<file path="config.mk">
export PLATFORM = ihp-sg13g2
export DESIGN_NAME = modred_arbiter
export DESIGN_NICKNAME = d
export VERILOG_FILES = /design/src/rtl/ntt_pkg.sv /design/src/rtl/modred_32.sv /design/src/rtl/rr_arbiter.sv /design/src/rtl/modred_arbiter.sv
export SDC_FILE = /design/constraint.sdc
export NUM_CORES = 2
export LEC_CHECK = 0
export ABC_AREA = 1
export BUFFER_PORTS_ARGS = -buffer_cell sg13g2_buf_2
export CAP_MARGIN = 20
export CORE_ASPECT_RATIO = 0.7
export CORE_MARGIN = 25
export CORE_UTILIZATION = 65
export DETAILED_ROUTE_END_ITERATION = 6
export GPL_TIMING_DRIVEN = 1
export PLACE_DENSITY_LB_ADDON = 0.25
export SLEW_MARGIN = 20
export SYNTH_ARGS = -nofsm -noshare
export SYNTH_HDL_FRONTEND = slang
export SYNTH_SLANG_ARGS = --single-unit
export TNS_END_PERCENT = 5
</file>
<file path="constraint.sdc">
create_clock -name clk -period 33.7 [get_ports clk]
set_clock_uncertainty 0.05 [all_clocks]
set_input_delay 3.37 -clock clk [delete_from_list [all_inputs] [get_ports clk]]
set_output_delay 3.37 -clock clk [all_outputs]
set_load 0.01 [all_outputs]
</file>
<file path="src/rtl/ntt_pkg.sv">
// ntt_pkg: shared constants and helpers for the NTT reduction datapath
package ntt_pkg;
  localparam int RED_LAT = 4;
  localparam logic [12:0] MODRED_Q_LOW = 13'h0001;
  function automatic int clog2(input int n);
    int r = 0;
    while ((1 << r) < n) r++;
    return r;
  endfunction
endpackage

</file>
<file path="src/rtl/modred_32.sv">
// modred_32: four-stage pipelined c = d mod q, exact for d < q*2^32
module modred_32 (
  input  logic        clk,
  input  logic        rst,
  input  logic [63:0] d,
  input  logic [31:0] q,
  output logic [31:0] c
);
  logic [31:0] r0, r1, r2, r3, q0, q1, q2;
  logic [23:0] lo0;
  logic [15:0] lo1;
  logic [7:0]  lo2;
  function automatic logic [31:0] step8(input logic [31:0] r, input logic [7:0] b, input logic [31:0] m);
    logic [32:0] t;
    logic [31:0] x;
    x = r;
    for (int i = 7; i >= 0; i--) begin
      t = {x, b[i]};
      x = (t >= {1'b0, m}) ? 32'(t - {1'b0, m}) : t[31:0];
    end
    return x;
  endfunction
  always_ff @(posedge clk) begin
    if (rst) begin
      r0 <= '0;
      r1 <= '0;
      r2 <= '0;
      r3 <= '0;
      q0 <= '0;
      q1 <= '0;
      q2 <= '0;
      lo0 <= '0;
      lo1 <= '0;
      lo2 <= '0;
    end else begin
      r0 <= step8(d[63:32], d[31:24], q);
      lo0 <= d[23:0];
      q0 <= q;
      r1 <= step8(r0, lo0[23:16], q0);
      lo1 <= lo0[15:0];
      q1 <= q0;
      r2 <= step8(r1, lo1[15:8], q1);
      lo2 <= lo1[7:0];
      q2 <= q1;
      r3 <= step8(r2, lo2, q2);
    end
  end
  assign c = r3;
endmodule

</file>
<file path="src/rtl/rr_arbiter.sv">
// rr_arbiter: picks the first active request at or after ptr, wrapping
module rr_arbiter #(
  parameter int N = 4,
  parameter int W = 2
) (
  input  logic [N-1:0] req,
  input  logic [W-1:0] ptr,
  output logic [N-1:0] gnt,
  output logic [W-1:0] gid,
  output logic         any
);
  logic [W-1:0] idx;
  always_comb begin
    gid = '0;
    any = 1'b0;
    idx = '0;
    for (int k = N - 1; k >= 0; k--) begin
      idx = W'((int'(ptr) + k) % N);
      if (req[idx]) begin
        gid = idx;
        any = 1'b1;
      end
    end
    gnt = any ? N'(1) << gid : '0;
  end
endmodule

</file>
<file path="src/rtl/modred_arbiter.sv">
// modred_arbiter: round-robin sharing of one modred_32 pipeline with tagged result routing
module modred_arbiter import ntt_pkg::*; #(
  parameter int NUM_REQ = 4,
  parameter int IDW = clog2(NUM_REQ)
) (
  input  logic                  clk,
  input  logic                  rst,
  input  logic                  en,
  input  logic [NUM_REQ-1:0]    req_valid,
  output logic [NUM_REQ-1:0]    req_ready,
  input  logic [NUM_REQ*64-1:0] req_d,
  input  logic [NUM_REQ*32-1:0] req_q,
  output logic [NUM_REQ-1:0]    resp_valid,
  output logic [31:0]           resp_c,
  output logic [IDW-1:0]        resp_id,
  output logic                  idle,
  output logic                  cfg_err
);
  logic [63:0] d_arr [NUM_REQ];
  logic [31:0] q_arr [NUM_REQ];
  logic [NUM_REQ-1:0] gnt;
  logic [IDW-1:0] gid, ptr, iss_id;
  logic any, hs, iss_v, busy;
  logic [63:0] iss_d;
  logic [31:0] iss_q, c;
  logic tag_v [RED_LAT];
  logic [IDW-1:0] tag_id [RED_LAT];
  for (genvar i = 0; i < NUM_REQ; i++) begin : g_unpack
    assign d_arr[i] = req_d[64*i +: 64];
    assign q_arr[i] = req_q[32*i +: 32];
  end
  rr_arbiter #(.N(NUM_REQ), .W(IDW)) u_rr (
    .req(req_valid),
    .ptr(ptr),
    .gnt(gnt),
    .gid(gid),
    .any(any)
  );
  modred_32 u_red (
    .clk(clk),
    .rst(rst),
    .d(iss_d),
    .q(iss_q),
    .c(c)
  );
  assign hs = any & en;
  assign req_ready = en ? gnt : '0;
  always_ff @(posedge clk) begin
    if (rst) begin
      ptr <= '0;
      iss_v <= 1'b0;
      iss_d <= '0;
      iss_q <= '0;
      iss_id <= '0;
      cfg_err <= 1'b0;
    end else begin
      iss_v <= hs;
      if (hs) begin
        iss_d <= d_arr[gid];
        iss_q <= q_arr[gid];
        iss_id <= gid;
        ptr <= (gid == IDW'(NUM_REQ - 1)) ? '0 : gid + 1'b1;
        cfg_err <= cfg_err | (q_arr[gid][12:0] != MODRED_Q_LOW);
      end
    end
  end
  always_ff @(posedge clk) begin
    if (rst) begin
      for (int k = 0; k < RED_LAT; k++) begin
        tag_v[k] <= 1'b0;
        tag_id[k] <= '0;
      end
    end else begin
      tag_v[0] <= iss_v;
      tag_id[0] <= iss_id;
      for (int k = 1; k < RED_LAT; k++) begin
        tag_v[k] <= tag_v[k-1];
        tag_id[k] <= tag_id[k-1];
      end
    end
  end
  always_ff @(posedge clk) begin
    if (rst) begin
      resp_valid <= '0;
      resp_c <= '0;
      resp_id <= '0;
    end else begin
      resp_valid <= tag_v[RED_LAT-1] ? NUM_REQ'(1) << tag_id[RED_LAT-1] : '0;
      if (tag_v[RED_LAT-1]) begin
        resp_c <= c;
        resp_id <= tag_id[RED_LAT-1];
      end
    end
  end
  always_comb begin
    busy = iss_v;
    for (int k = 0; k < RED_LAT; k++) busy = busy | tag_v[k];
  end
  assign idle = ~busy;
endmodule

</file>
<file path="ihp-sg13g2_excerpts/config.mk">
# Excerpt of ihp-sg13g2/config.mk
# The design's config.mk overrides what is set with ?=.
export DONT_USE_CELLS += \
sg13g2_lgcp_1 \
sg13g2_sighold \
sg13g2_slgcp_1 \
sg13g2_dfrbp_2
export IO_PLACER_V ?= Metal2
export IO_PLACER_H ?= Metal3
export CORE_MARGIN ?= 17.5
export PLACE_DENSITY ?= 0.65
export MIN_ROUTING_LAYER    ?= Metal2
export MAX_ROUTING_LAYER    ?= Metal5
</file>
<file path="ihp-sg13g2_excerpts/tech.lef">
# Excerpt of ihp-sg13g2/lef/sg13g2_tech.lef
LAYER Metal2
  TYPE ROUTING ;
  DIRECTION VERTICAL ;
  PITCH 0.48 ;
  WIDTH 0.20 ;
END Metal2
LAYER Metal3
  TYPE ROUTING ;
  DIRECTION HORIZONTAL ;
  PITCH 0.42 ;
  WIDTH 0.20 ;
END Metal3
LAYER Metal4
  TYPE ROUTING ;
  DIRECTION VERTICAL ;
  PITCH 0.48 ;
  WIDTH 0.20 ;
END Metal4
LAYER Metal5
  TYPE ROUTING ;
  DIRECTION HORIZONTAL ;
  PITCH 0.42 ;
  WIDTH 0.20 ;
END Metal5
# Excerpt of ihp-sg13g2/lef/sg13g2_stdcell.lef
SITE CoreSite
  CLASS CORE ;
  SIZE 0.48 BY 3.78 ;
END CoreSite
</file>
<file path="ihp-sg13g2_excerpts/setRC.tcl">
# Excerpt of ihp-sg13g2/setRC.tcl
# kohm/um and pF/um, for estimates until the routed wires are extracted.
set_layer_rc -layer Metal2 -resistance 2.53519E-03 -capacitance 1.69121E-04
set_layer_rc -layer Metal3 -resistance 1.54329E-03 -capacitance 1.82832E-04
set_layer_rc -layer Metal4 -resistance 6.31424E-04 -capacitance 1.66454E-04
set_layer_rc -layer Metal5 -resistance 6.84051E-04 -capacitance 8.57431E-05
set_wire_rc -signal -resistance 2.07259E-03 -capacitance 1.73072E-04
set_wire_rc -clock -resistance 2.48603E-03 -capacitance 1.44812E-04
</file>
<file path="ihp-sg13g2_excerpts/cells.lib">
/* An excerpt, not the whole library; the values are those that the flow read. Cells: for some kinds
   of gate, the type with the most total area after synthesis. Some cells of the worst setup path
   after layout are included. Some of that path's arcs have their delay table, with only the index
   points near the path's slews and loads. Where several tables fit an arc's edges, the slowest sets
   its delay; tables that set no delay on this path are left out. The other tables are samples, cut
   to their first index points. Other cells, attributes and tables are omitted. */
/* ihp-sg13g2/lib/sg13g2_stdcell_typ_1p20V_25C.lib */
library (sg13g2_stdcell_typ_1p20V_25C) {
  delay_model : table_lookup;
  capacitive_load_unit (1,pf);
  leakage_power_unit : "1pW";
  time_unit : "1ns";
  voltage_unit : "1V";
  nom_temperature : 25;
  nom_voltage : 1.2;
  operating_conditions (sg13g2_stdcell_typ_1p20V_25C) {
    process : 1;
    temperature : 25;
    voltage : 1.2;
  }
  power_lut_template (POWER_7x7ds1) {
    variable_1 : input_transition_time;
    variable_2 : total_output_net_capacitance;
  }
  lu_table_template (TIMING_DELAY_7x7ds1) {
    variable_1 : input_net_transition;
    variable_2 : total_output_net_capacitance;
  }
  power_lut_template (passive_POWER_7x1ds1) {
    variable_1 : input_transition_time;
  }
  cell (sg13g2_a21oi_2) {
    area : 14.5152;
    pin (Y) {
      direction : "output";
      function : "!((A1*A2)+B1)";
      timing () {
        related_pin : "B1";
        timing_sense : negative_unate;
        timing_type : combinational;
        when : "(A1 * !A2)";
        cell_rise (TIMING_DELAY_7x7ds1) {
          index_1 ("0.0186, 0.0966");
          index_2 ("0.001, 0.0468");
          values ( \
            "0.0401992, 0.177198", \
            "0.0660543, 0.212434" \
          );
        }
      }
    }
    pin (A1) {
      direction : "input";
      capacitance : 0.00581304;
    }
    pin (A2) {
      direction : "input";
      capacitance : 0.00608028;
    }
    pin (B1) {
      direction : "input";
      capacitance : 0.00564011;
    }
  }
  cell (sg13g2_buf_1) {
    area : 7.2576;
    pin (X) {
      direction : "output";
      function : "A";
      timing () {
        related_pin : "A";
        timing_sense : positive_unate;
        timing_type : combinational;
        cell_rise (TIMING_DELAY_7x7ds1) {
          index_1 ("0.0186, 0.0966, 0.174, 0.3294, 0.6408");
          index_2 ("0.0234, 0.039, 0.0648, 0.108");
          values ( \
            "0.115315, 0.158891, 0.230819, 0.350969", \
            "0.149228, 0.192875, 0.26469, 0.385024", \
            "0.170779, 0.214343, 0.286279, 0.406452", \
            "0.202704, 0.246186, 0.317797, 0.437829", \
            "0.249008, 0.292117, 0.363637, 0.483223" \
          );
        }
      }
    }
    pin (A) {
      direction : "input";
      capacitance : 0.00226339;
    }
  }
  cell (sg13g2_buf_16) {
    area : 45.36;
    cell_leakage_power : 1385.39;
    pin (X) {
      direction : "output";
      function : "A";
    }
    pin (A) {
      direction : "input";
      capacitance : 0.0170499;
    }
  }
  cell (sg13g2_dfrbpq_1) {
    area : 48.9888;
    cell_leakage_power : 510.516;
    pin (Q) {
      direction : "output";
      function : "IQ";
      timing () {
        related_pin : "CLK";
        timing_sense : non_unate;
        timing_type : rising_edge;
        cell_rise (TIMING_DELAY_7x7ds1) {
          index_1 ("0.0186, 0.0966");
          index_2 ("0.0234, 0.039");
          values ( \
            "0.221556, 0.264872", \
            "0.259702, 0.303134" \
          );
        }
      }
    }
    pin (CLK) {
      direction : "input";
      capacitance : 0.00276968;
      internal_power () {
        rise_power (passive_POWER_7x1ds1) {
          index_1 ("0.0186, 0.0966");
          values ( \
            "0.0110468, 0.0106605" \
          );
        }
      }
    }
    pin (D) {
      direction : "input";
      capacitance : 0.00141962;
    }
    pin (RESET_B) {
      direction : "input";
      capacitance : 0.00508666;
    }
    ff (IQ,IQN) {
      clear : "RESET_B'";
      clocked_on : "CLK";
      next_state : "D";
    }
  }
  cell (sg13g2_nand2_1) {
    area : 7.2576;
    cell_leakage_power : 81.2456;
    pin (Y) {
      direction : "output";
      function : "!(A*B)";
    }
    pin (A) {
      direction : "input";
      capacitance : 0.00288593;
    }
    pin (B) {
      direction : "input";
      capacitance : 0.00297812;
    }
  }
  cell (sg13g2_nand2_2) {
    area : 10.8864;
    pin (Y) {
      direction : "output";
      function : "!(A*B)";
      timing () {
        related_pin : "A";
        timing_sense : negative_unate;
        timing_type : combinational;
        cell_fall (TIMING_DELAY_7x7ds1) {
          index_1 ("0.0186, 0.0966");
          index_2 ("0.001, 0.0468, 0.078");
          values ( \
            "0.027759, 0.128487, 0.194985", \
            "0.0486642, 0.169885, 0.237191" \
          );
        }
      }
    }
    pin (A) {
      direction : "input";
      capacitance : 0.00559162;
    }
    pin (B) {
      direction : "input";
      capacitance : 0.00571313;
    }
  }
  cell (sg13g2_nand3_1) {
    area : 9.072;
    pin (Y) {
      direction : "output";
      function : "!(A*B*C)";
      timing () {
        related_pin : "A";
        timing_sense : negative_unate;
        timing_type : combinational;
        cell_fall (TIMING_DELAY_7x7ds1) {
          index_1 ("0.0186, 0.0966");
          index_2 ("0.001, 0.0234");
          values ( \
            "0.0439296, 0.180243", \
            "0.0694206, 0.217081" \
          );
        }
      }
      timing () {
        related_pin : "B";
        timing_sense : negative_unate;
        timing_type : combinational;
        cell_fall (TIMING_DELAY_7x7ds1) {
          index_1 ("0.0186, 0.0966");
          index_2 ("0.001, 0.0234, 0.039");
          values ( \
            "0.0533148, 0.188643, 0.281644", \
            "0.0793009, 0.223065, 0.316535" \
          );
        }
      }
    }
    pin (A) {
      direction : "input";
      capacitance : 0.00287977;
    }
    pin (B) {
      direction : "input";
      capacitance : 0.00300949;
    }
    pin (C) {
      direction : "input";
      capacitance : 0.00297917;
    }
  }
  cell (sg13g2_nor2_1) {
    area : 7.2576;
    cell_leakage_power : 82.9235;
    pin (Y) {
      direction : "output";
      function : "!(A+B)";
      internal_power () {
        related_pin : "B";
        rise_power (POWER_7x7ds1) {
          index_1 ("0.0186, 0.0966");
          index_2 ("0.001, 0.0234, 0.039");
          values ( \
            "0.00214703, 0.00254861, 0.00255102", \
            "0.00206685, 0.00230515, 0.00233929" \
          );
        }
      }
    }
    pin (A) {
      direction : "input";
      capacitance : 0.00304068;
    }
    pin (B) {
      direction : "input";
      capacitance : 0.00291906;
    }
  }
  cell (sg13g2_nor2_2) {
    area : 10.8864;
    pin (Y) {
      direction : "output";
      function : "!(A+B)";
      timing () {
        related_pin : "A";
        timing_sense : negative_unate;
        timing_type : combinational;
        cell_rise (TIMING_DELAY_7x7ds1) {
          index_1 ("0.0186, 0.0966");
          index_2 ("0.001, 0.0234");
          values ( \
            "0.0393946, 0.106203", \
            "0.0627281, 0.136898" \
          );
        }
      }
    }
    pin (A) {
      direction : "input";
      capacitance : 0.00580332;
    }
    pin (B) {
      direction : "input";
      capacitance : 0.00560432;
    }
  }
}
</file>
# ---- Use of the excerpt's cells after synthesis
# cell count total_area_um2
set synth_cells_by_type {}
lappend synth_cells_by_type {dfrbpq_1 424 20771.3}
lappend synth_cells_by_type {nor2_1 2107 15291.8}
lappend synth_cells_by_type {nand2_1 1875 13608.0}
lappend synth_cells_by_type {nand2_2 1054 11474.3}
lappend synth_cells_by_type {buf_16 189 8573.0}
lappend synth_cells_by_type {nand3_1 495 4490.6}
lappend synth_cells_by_type {nor2_2 381 4147.7}
lappend synth_cells_by_type {a21oi_2 252 3657.8}
lappend synth_cells_by_type {buf_1 221 1603.9}
lappend synth_cells_by_type {{types not in the excerpt (35)} 5907 59843.5}
lappend synth_cells_by_type {total 12905 143462.0}

# ---- Slew, load and delay along the final worst setup path
# With extracted wires. A load is pins plus wire; the timer also models wire resistance, so a delay can differ from the table's value at that load.
dict set report layout_path_start {
  kind {reg-to-reg}
  launch_clock_arrival_ns 0.3183
}
# cell arc edge_in_out input_wire_delay_ns in_slew_ns load_cap_pF arc_delay_ns out_arrival_ns
set layout_arcs {}
lappend layout_arcs {dfrbpq_1 {CLK to Q} {rise to rise} 0.0000 0.0286 0.0297 0.2438 0.5621}
lappend layout_arcs {buf_1 {A to X} {rise to rise} 0.0002 0.1262 0.0533 0.2402 0.8025}
lappend layout_arcs {nor2_1 {A to Y} {rise to fall} 0.0009 0.2217 0.0139 0.1317 0.9351}
lappend layout_arcs {nor2_2 {A to Y} {fall to rise} 0.0001 0.0915 0.0113 0.0951 1.0303}
lappend layout_arcs {nand3_1 {B to Y} {rise to fall} 0.0000 0.0676 0.0077 0.1116 1.1419}
lappend layout_arcs {nand2_2 {A to Y} {fall to rise} 0.0001 0.0879 0.0113 0.0565 1.1986}
lappend layout_arcs {nand3_1 {A to Y} {rise to fall} 0.0002 0.0466 0.0215 0.1815 1.3802}
lappend layout_arcs {nand2_2 {A to Y} {fall to rise} 0.0002 0.1963 0.0094 0.0717 1.4522}
lappend layout_arcs {nand3_1 {A to Y} {rise to fall} 0.0001 0.0581 0.0103 0.1158 1.5680}
lappend layout_arcs {nand2_2 {A to Y} {fall to rise} 0.0000 0.1088 0.0104 0.0596 1.6276}
lappend layout_arcs {nand3_1 {A to Y} {rise to fall} 0.0001 0.0462 0.0062 0.0854 1.7131}
lappend layout_arcs {nand2_2 {A to Y} {fall to rise} 0.0000 0.0762 0.0161 0.0618 1.7749}
lappend layout_arcs {{(+216 left out)} -- -- -- -- -- -- --}
lappend layout_arcs {nand2_2 {A to Y} {fall to rise} 0.0000 0.0361 0.0128 0.0431 19.9460}
lappend layout_arcs {nand2_2 {A to Y} {rise to fall} 0.0001 0.0483 0.0071 0.0502 19.9963}
lappend layout_arcs {nand2_2 {A to Y} {fall to rise} 0.0001 0.0384 0.0136 0.0450 20.0414}
lappend layout_arcs {nand2_2 {A to Y} {rise to fall} 0.0001 0.0482 0.0061 0.0478 20.0892}
lappend layout_arcs {nand2_2 {A to Y} {fall to rise} 0.0000 0.0377 0.0511 0.1027 20.1920}
lappend layout_arcs {buf_1 {A to X} {rise to rise} 0.0002 0.1224 0.0674 0.2784 20.4706}
lappend layout_arcs {buf_1 {A to X} {rise to rise} 0.0012 0.2782 0.0534 0.2752 20.7471}
lappend layout_arcs {buf_1 {A to X} {rise to rise} 0.0011 0.2227 0.0495 0.2528 21.0010}
lappend layout_arcs {buf_1 {A to X} {rise to rise} 0.0017 0.2068 0.0405 0.2248 21.2275}
lappend layout_arcs {nor2_1 {B to Y} {rise to fall} 0.0007 0.1707 0.0095 0.0914 21.3196}
lappend layout_arcs {a21oi_2 {B1 to Y} {fall to rise} 0.0002 0.0636 0.0038 0.0637 21.3835}
lappend layout_arcs {nor2_1 {B to Y} {rise to fall} 0.0000 0.0488 0.0062 0.0444 21.4279}
dict set report layout_capture {
  arrival_time_ns 21.4280
  required_time_ns 33.8352
  path_slack_ns 12.4072
}

==> impl_metrics.csv <==
group,metric,value,unit
logic_synthesis,synth-xor-area-share,0.0834,
drt,final_antenna_net_count,0,
logic_synthesis,synthTopCellsByCount,"nor2_1 (2107), nand2_1 (1875), inv_1 (1110)",
cts,ctsHtreeMaxLevel,3,
drt,viasPerCell,6.00,
floorplanning,rows,103,
critical_path,path_class,"flop to flop",
grt,grt_max_degree,9,
timing,tightest_slew,1.12,ns
cts,clockBufferDepth,3,
timing,rsz0062_at_grt,"false",
place,place_congestion,0.603,
critical_path,crit_path_frequent_cell,"nand2_2",
floorplanning,taps,0,
critical_path,cpPeakStageDelay,0.28,ns
timing,slew_headroom,0.553,
cts,clk_pin_slew,0.03,ns
logic_synthesis,synthDominantCellAreaShare,0.145,
timing,fanout_violations,0,
timing,setup_tns,0,ns
logic_synthesis,avgSynthCellArea,11.1,µm²
critical_path,required,33.84,ns
logic_synthesis,ys_seq_area_frac,0.145,
cts,cts_buffers,63,
job,max-cap-violations,0,
floorplanning,pin_count,435,
logic_synthesis,synth_compound_area_frac,0.162,
logic_synthesis,syn-cell-area,143000,µm²
place,hpwl,289000,µm
status,outcome,"finished, final reports clean",
cts,cts.sinks,424,
final_layout,multiInputGateArea,98200,µm²
drt,routed_wl,335000,µm
grt,overflow,0,
logic_synthesis,synth_seq_cells,424,
logic_synthesis,ys_types,44,
logic_synthesis,yosys.area_share.simple,0.438,
logic_synthesis,yosysMostFrequentCell,"nor2_1",
logic_synthesis,yosys-top-cells-area,"dfrbpq_1 (14%), nor2_1 (11%), nand2_1 (9.5%), nand2_2 (8.0%), buf_16 (6.0%)",
cts,ctsHoldBuffers,0,
drt,drtIter0Drc,5217,
final_layout,area_growth,-1.04,%
place,dp_slack,12.74,ns
cts,clock_latency,0.33,ns
timing,finalCritPeriodShare,0.632,
critical_path,start_kind,"flop",
cts,cts_setup_buffers,0,
timing,fin_ws,12.41,ns
logic_synthesis,synth_comb_area_leader,"simple AND/OR/NAND/NOR gates",
drt,routedWlPerCell,24.3,µm
critical_path,crit_path_max_fanout,8,
critical_path,critPathArrivalTime,21.43,ns
critical_path,crit_path_end_kind,"flop",
timing,fmax,0.0470,GHz
floorplanning,die-area,271000,µm²
grt,antenna_found_initial,2,
grt,grt_use_total,0.154,
final_layout,drive_gt1_frac,0.187,
place,io_buffers,434,
cts,cts_tree,"built",
cts,cts_resized,0,
drt,drc,0,
grt,grt_pass1_wl,511000,µm
floorplanning,initial_core_util,0.657,
drt,firstDrtPassIters,5,
floorplanning,die_w,612,µm
logic_synthesis,synthMuxAreaShare,0.00104,
final_layout,nFillCells,12300,
timing,setup_viol,0,
critical_path,reg2reg_from,"iss_q[5]",
logic_synthesis,synthCells,12900,
floorplanning,die_h,443,µm
min_path,hold_class,"flop to flop",
final_layout,nets,14100,
timing,final-max-slew-violation-count,0,
logic_synthesis,ys.flop_type,"dfrbpq_1",
drt,num_vias,82600,
final_layout,regArea,20800,µm²
min_path,worstHoldStart,"u_red.lo1[4]",
timing,hold_violations,0,
timing,post-route-min-period,21.29,ns
critical_path,startpoint,"iss_q[5]",
logic_synthesis,synth.largest_area_cell,"dfrbpq_1",
critical_path,cp_slowest_cell,"buf_1",
grt,grt_pass1_vias,79000,
floorplanning,core_area,218000,µm²
cts,cts_root_buf,"buf_16",
logic_synthesis,yosysWarnings,1,
per-layer routing:
layer	vias to the layer above	routed length, µm	GRT usage
Metal1	41900	-	-
Metal2	37100	148000	0.329
Metal3	3407	162000	0.278
Metal4	130	20800	0.00681
Metal5	-	4060	0.00545
cells by family after synthesis:
group	after synthesis
AO/OA/AOI/OAI	2249
XOR/XNOR	824
buffers and inverters	2072
flip-flops	424
multiplexers	8
other	1
AND/OR/NAND/NOR	7327
layout make-up:
| cell class | instances | area share |
|---|---|---|
| inverters | 1339 | 0.0581 |
| clock buffers | 66 | 0.0211 |
| repair buffers | 1084 | 0.0610 |
| tie cells | 424 | 0.0217 |
| diodes | 1 | 0.0000383 |
| flip-flops and latches | 424 | 0.146 |
| multi-input cells | 10400 | 0.692 |
| clock inverters | 2 | 0.0000767 |
layout by cell type, fill, tap and decap left out, types with 127 or more instances in the layout:
cell,n
xor2_1,363
o21ai_1,728
buf_2,434
dfrbpq_1,424
nand2_2,1054
xnor2_1,461
a21oi_2,252
nor2_2,381
nor2b_1,508
nand3_1,495
nor2_1,2107
nand2b_1,489
and2_1,127
a21oi_1,857
nand2_1,1875
a21o_1,165
inv_1,1112
inv_2,157
buf_1,650
tiehi,424
worst max-delay path: cells and delay by family (launching register included):
family	cells	cell delay [ns]
AND/OR/NAND/NOR	200	14.43
buffers and inverters	29	5.35
AO/OA/AOI/OAI	9	0.94
flip-flops	1	0.24
XOR/XNOR	1	0.13
worst paths after layout:
| path | endpoint | slack [ns] | cells past startpoint |
|---|---|---|---|
| max reg2reg | u_red.r0[1] | 12.41 | 239 |
| min | u_red.lo2[4] | 0.20 | 1 |
| min reg2reg | u_red.lo2[4] | 0.20 | 1 |
| max | u_red.r0[1] | 12.41 | 239 |
sequential cells by signal, summed over array words and instances, names as in the netlist:
name / cells
tag_id: 8
u_red.lo0: 24
u_red.c: 32
ptr: 2
tag_v: 4
u_red.q0: 32
resp_id: 2
u_red.q2: 32
iss_id: 2
iss_d: 64
cfg_err: 1
u_red.r0: 32
u_red.q1: 32
iss_v: 1
u_red.r1: 32
u_red.lo2: 8
resp_valid: 4
resp_c: 32
u_red.lo1: 16
iss_q: 32
u_red.r2: 32
stage by stage:
stage               hold WS, ns   util  cell area [µm²]  instances
detailed placement        0.201  0.637           139000      13700
floorplan                 0.194      -           147000      13300
finish                    0.201  0.650           142000      13700
CTS                       0.207  0.650           142000      13700
global route              0.216  0.650           142000      13700
global placement          0.199  0.637           139000      13700
Power is left out: the tool's default activity adds up to more than one toggle a clock period on the data nets, which glitch-free logic cannot reach.
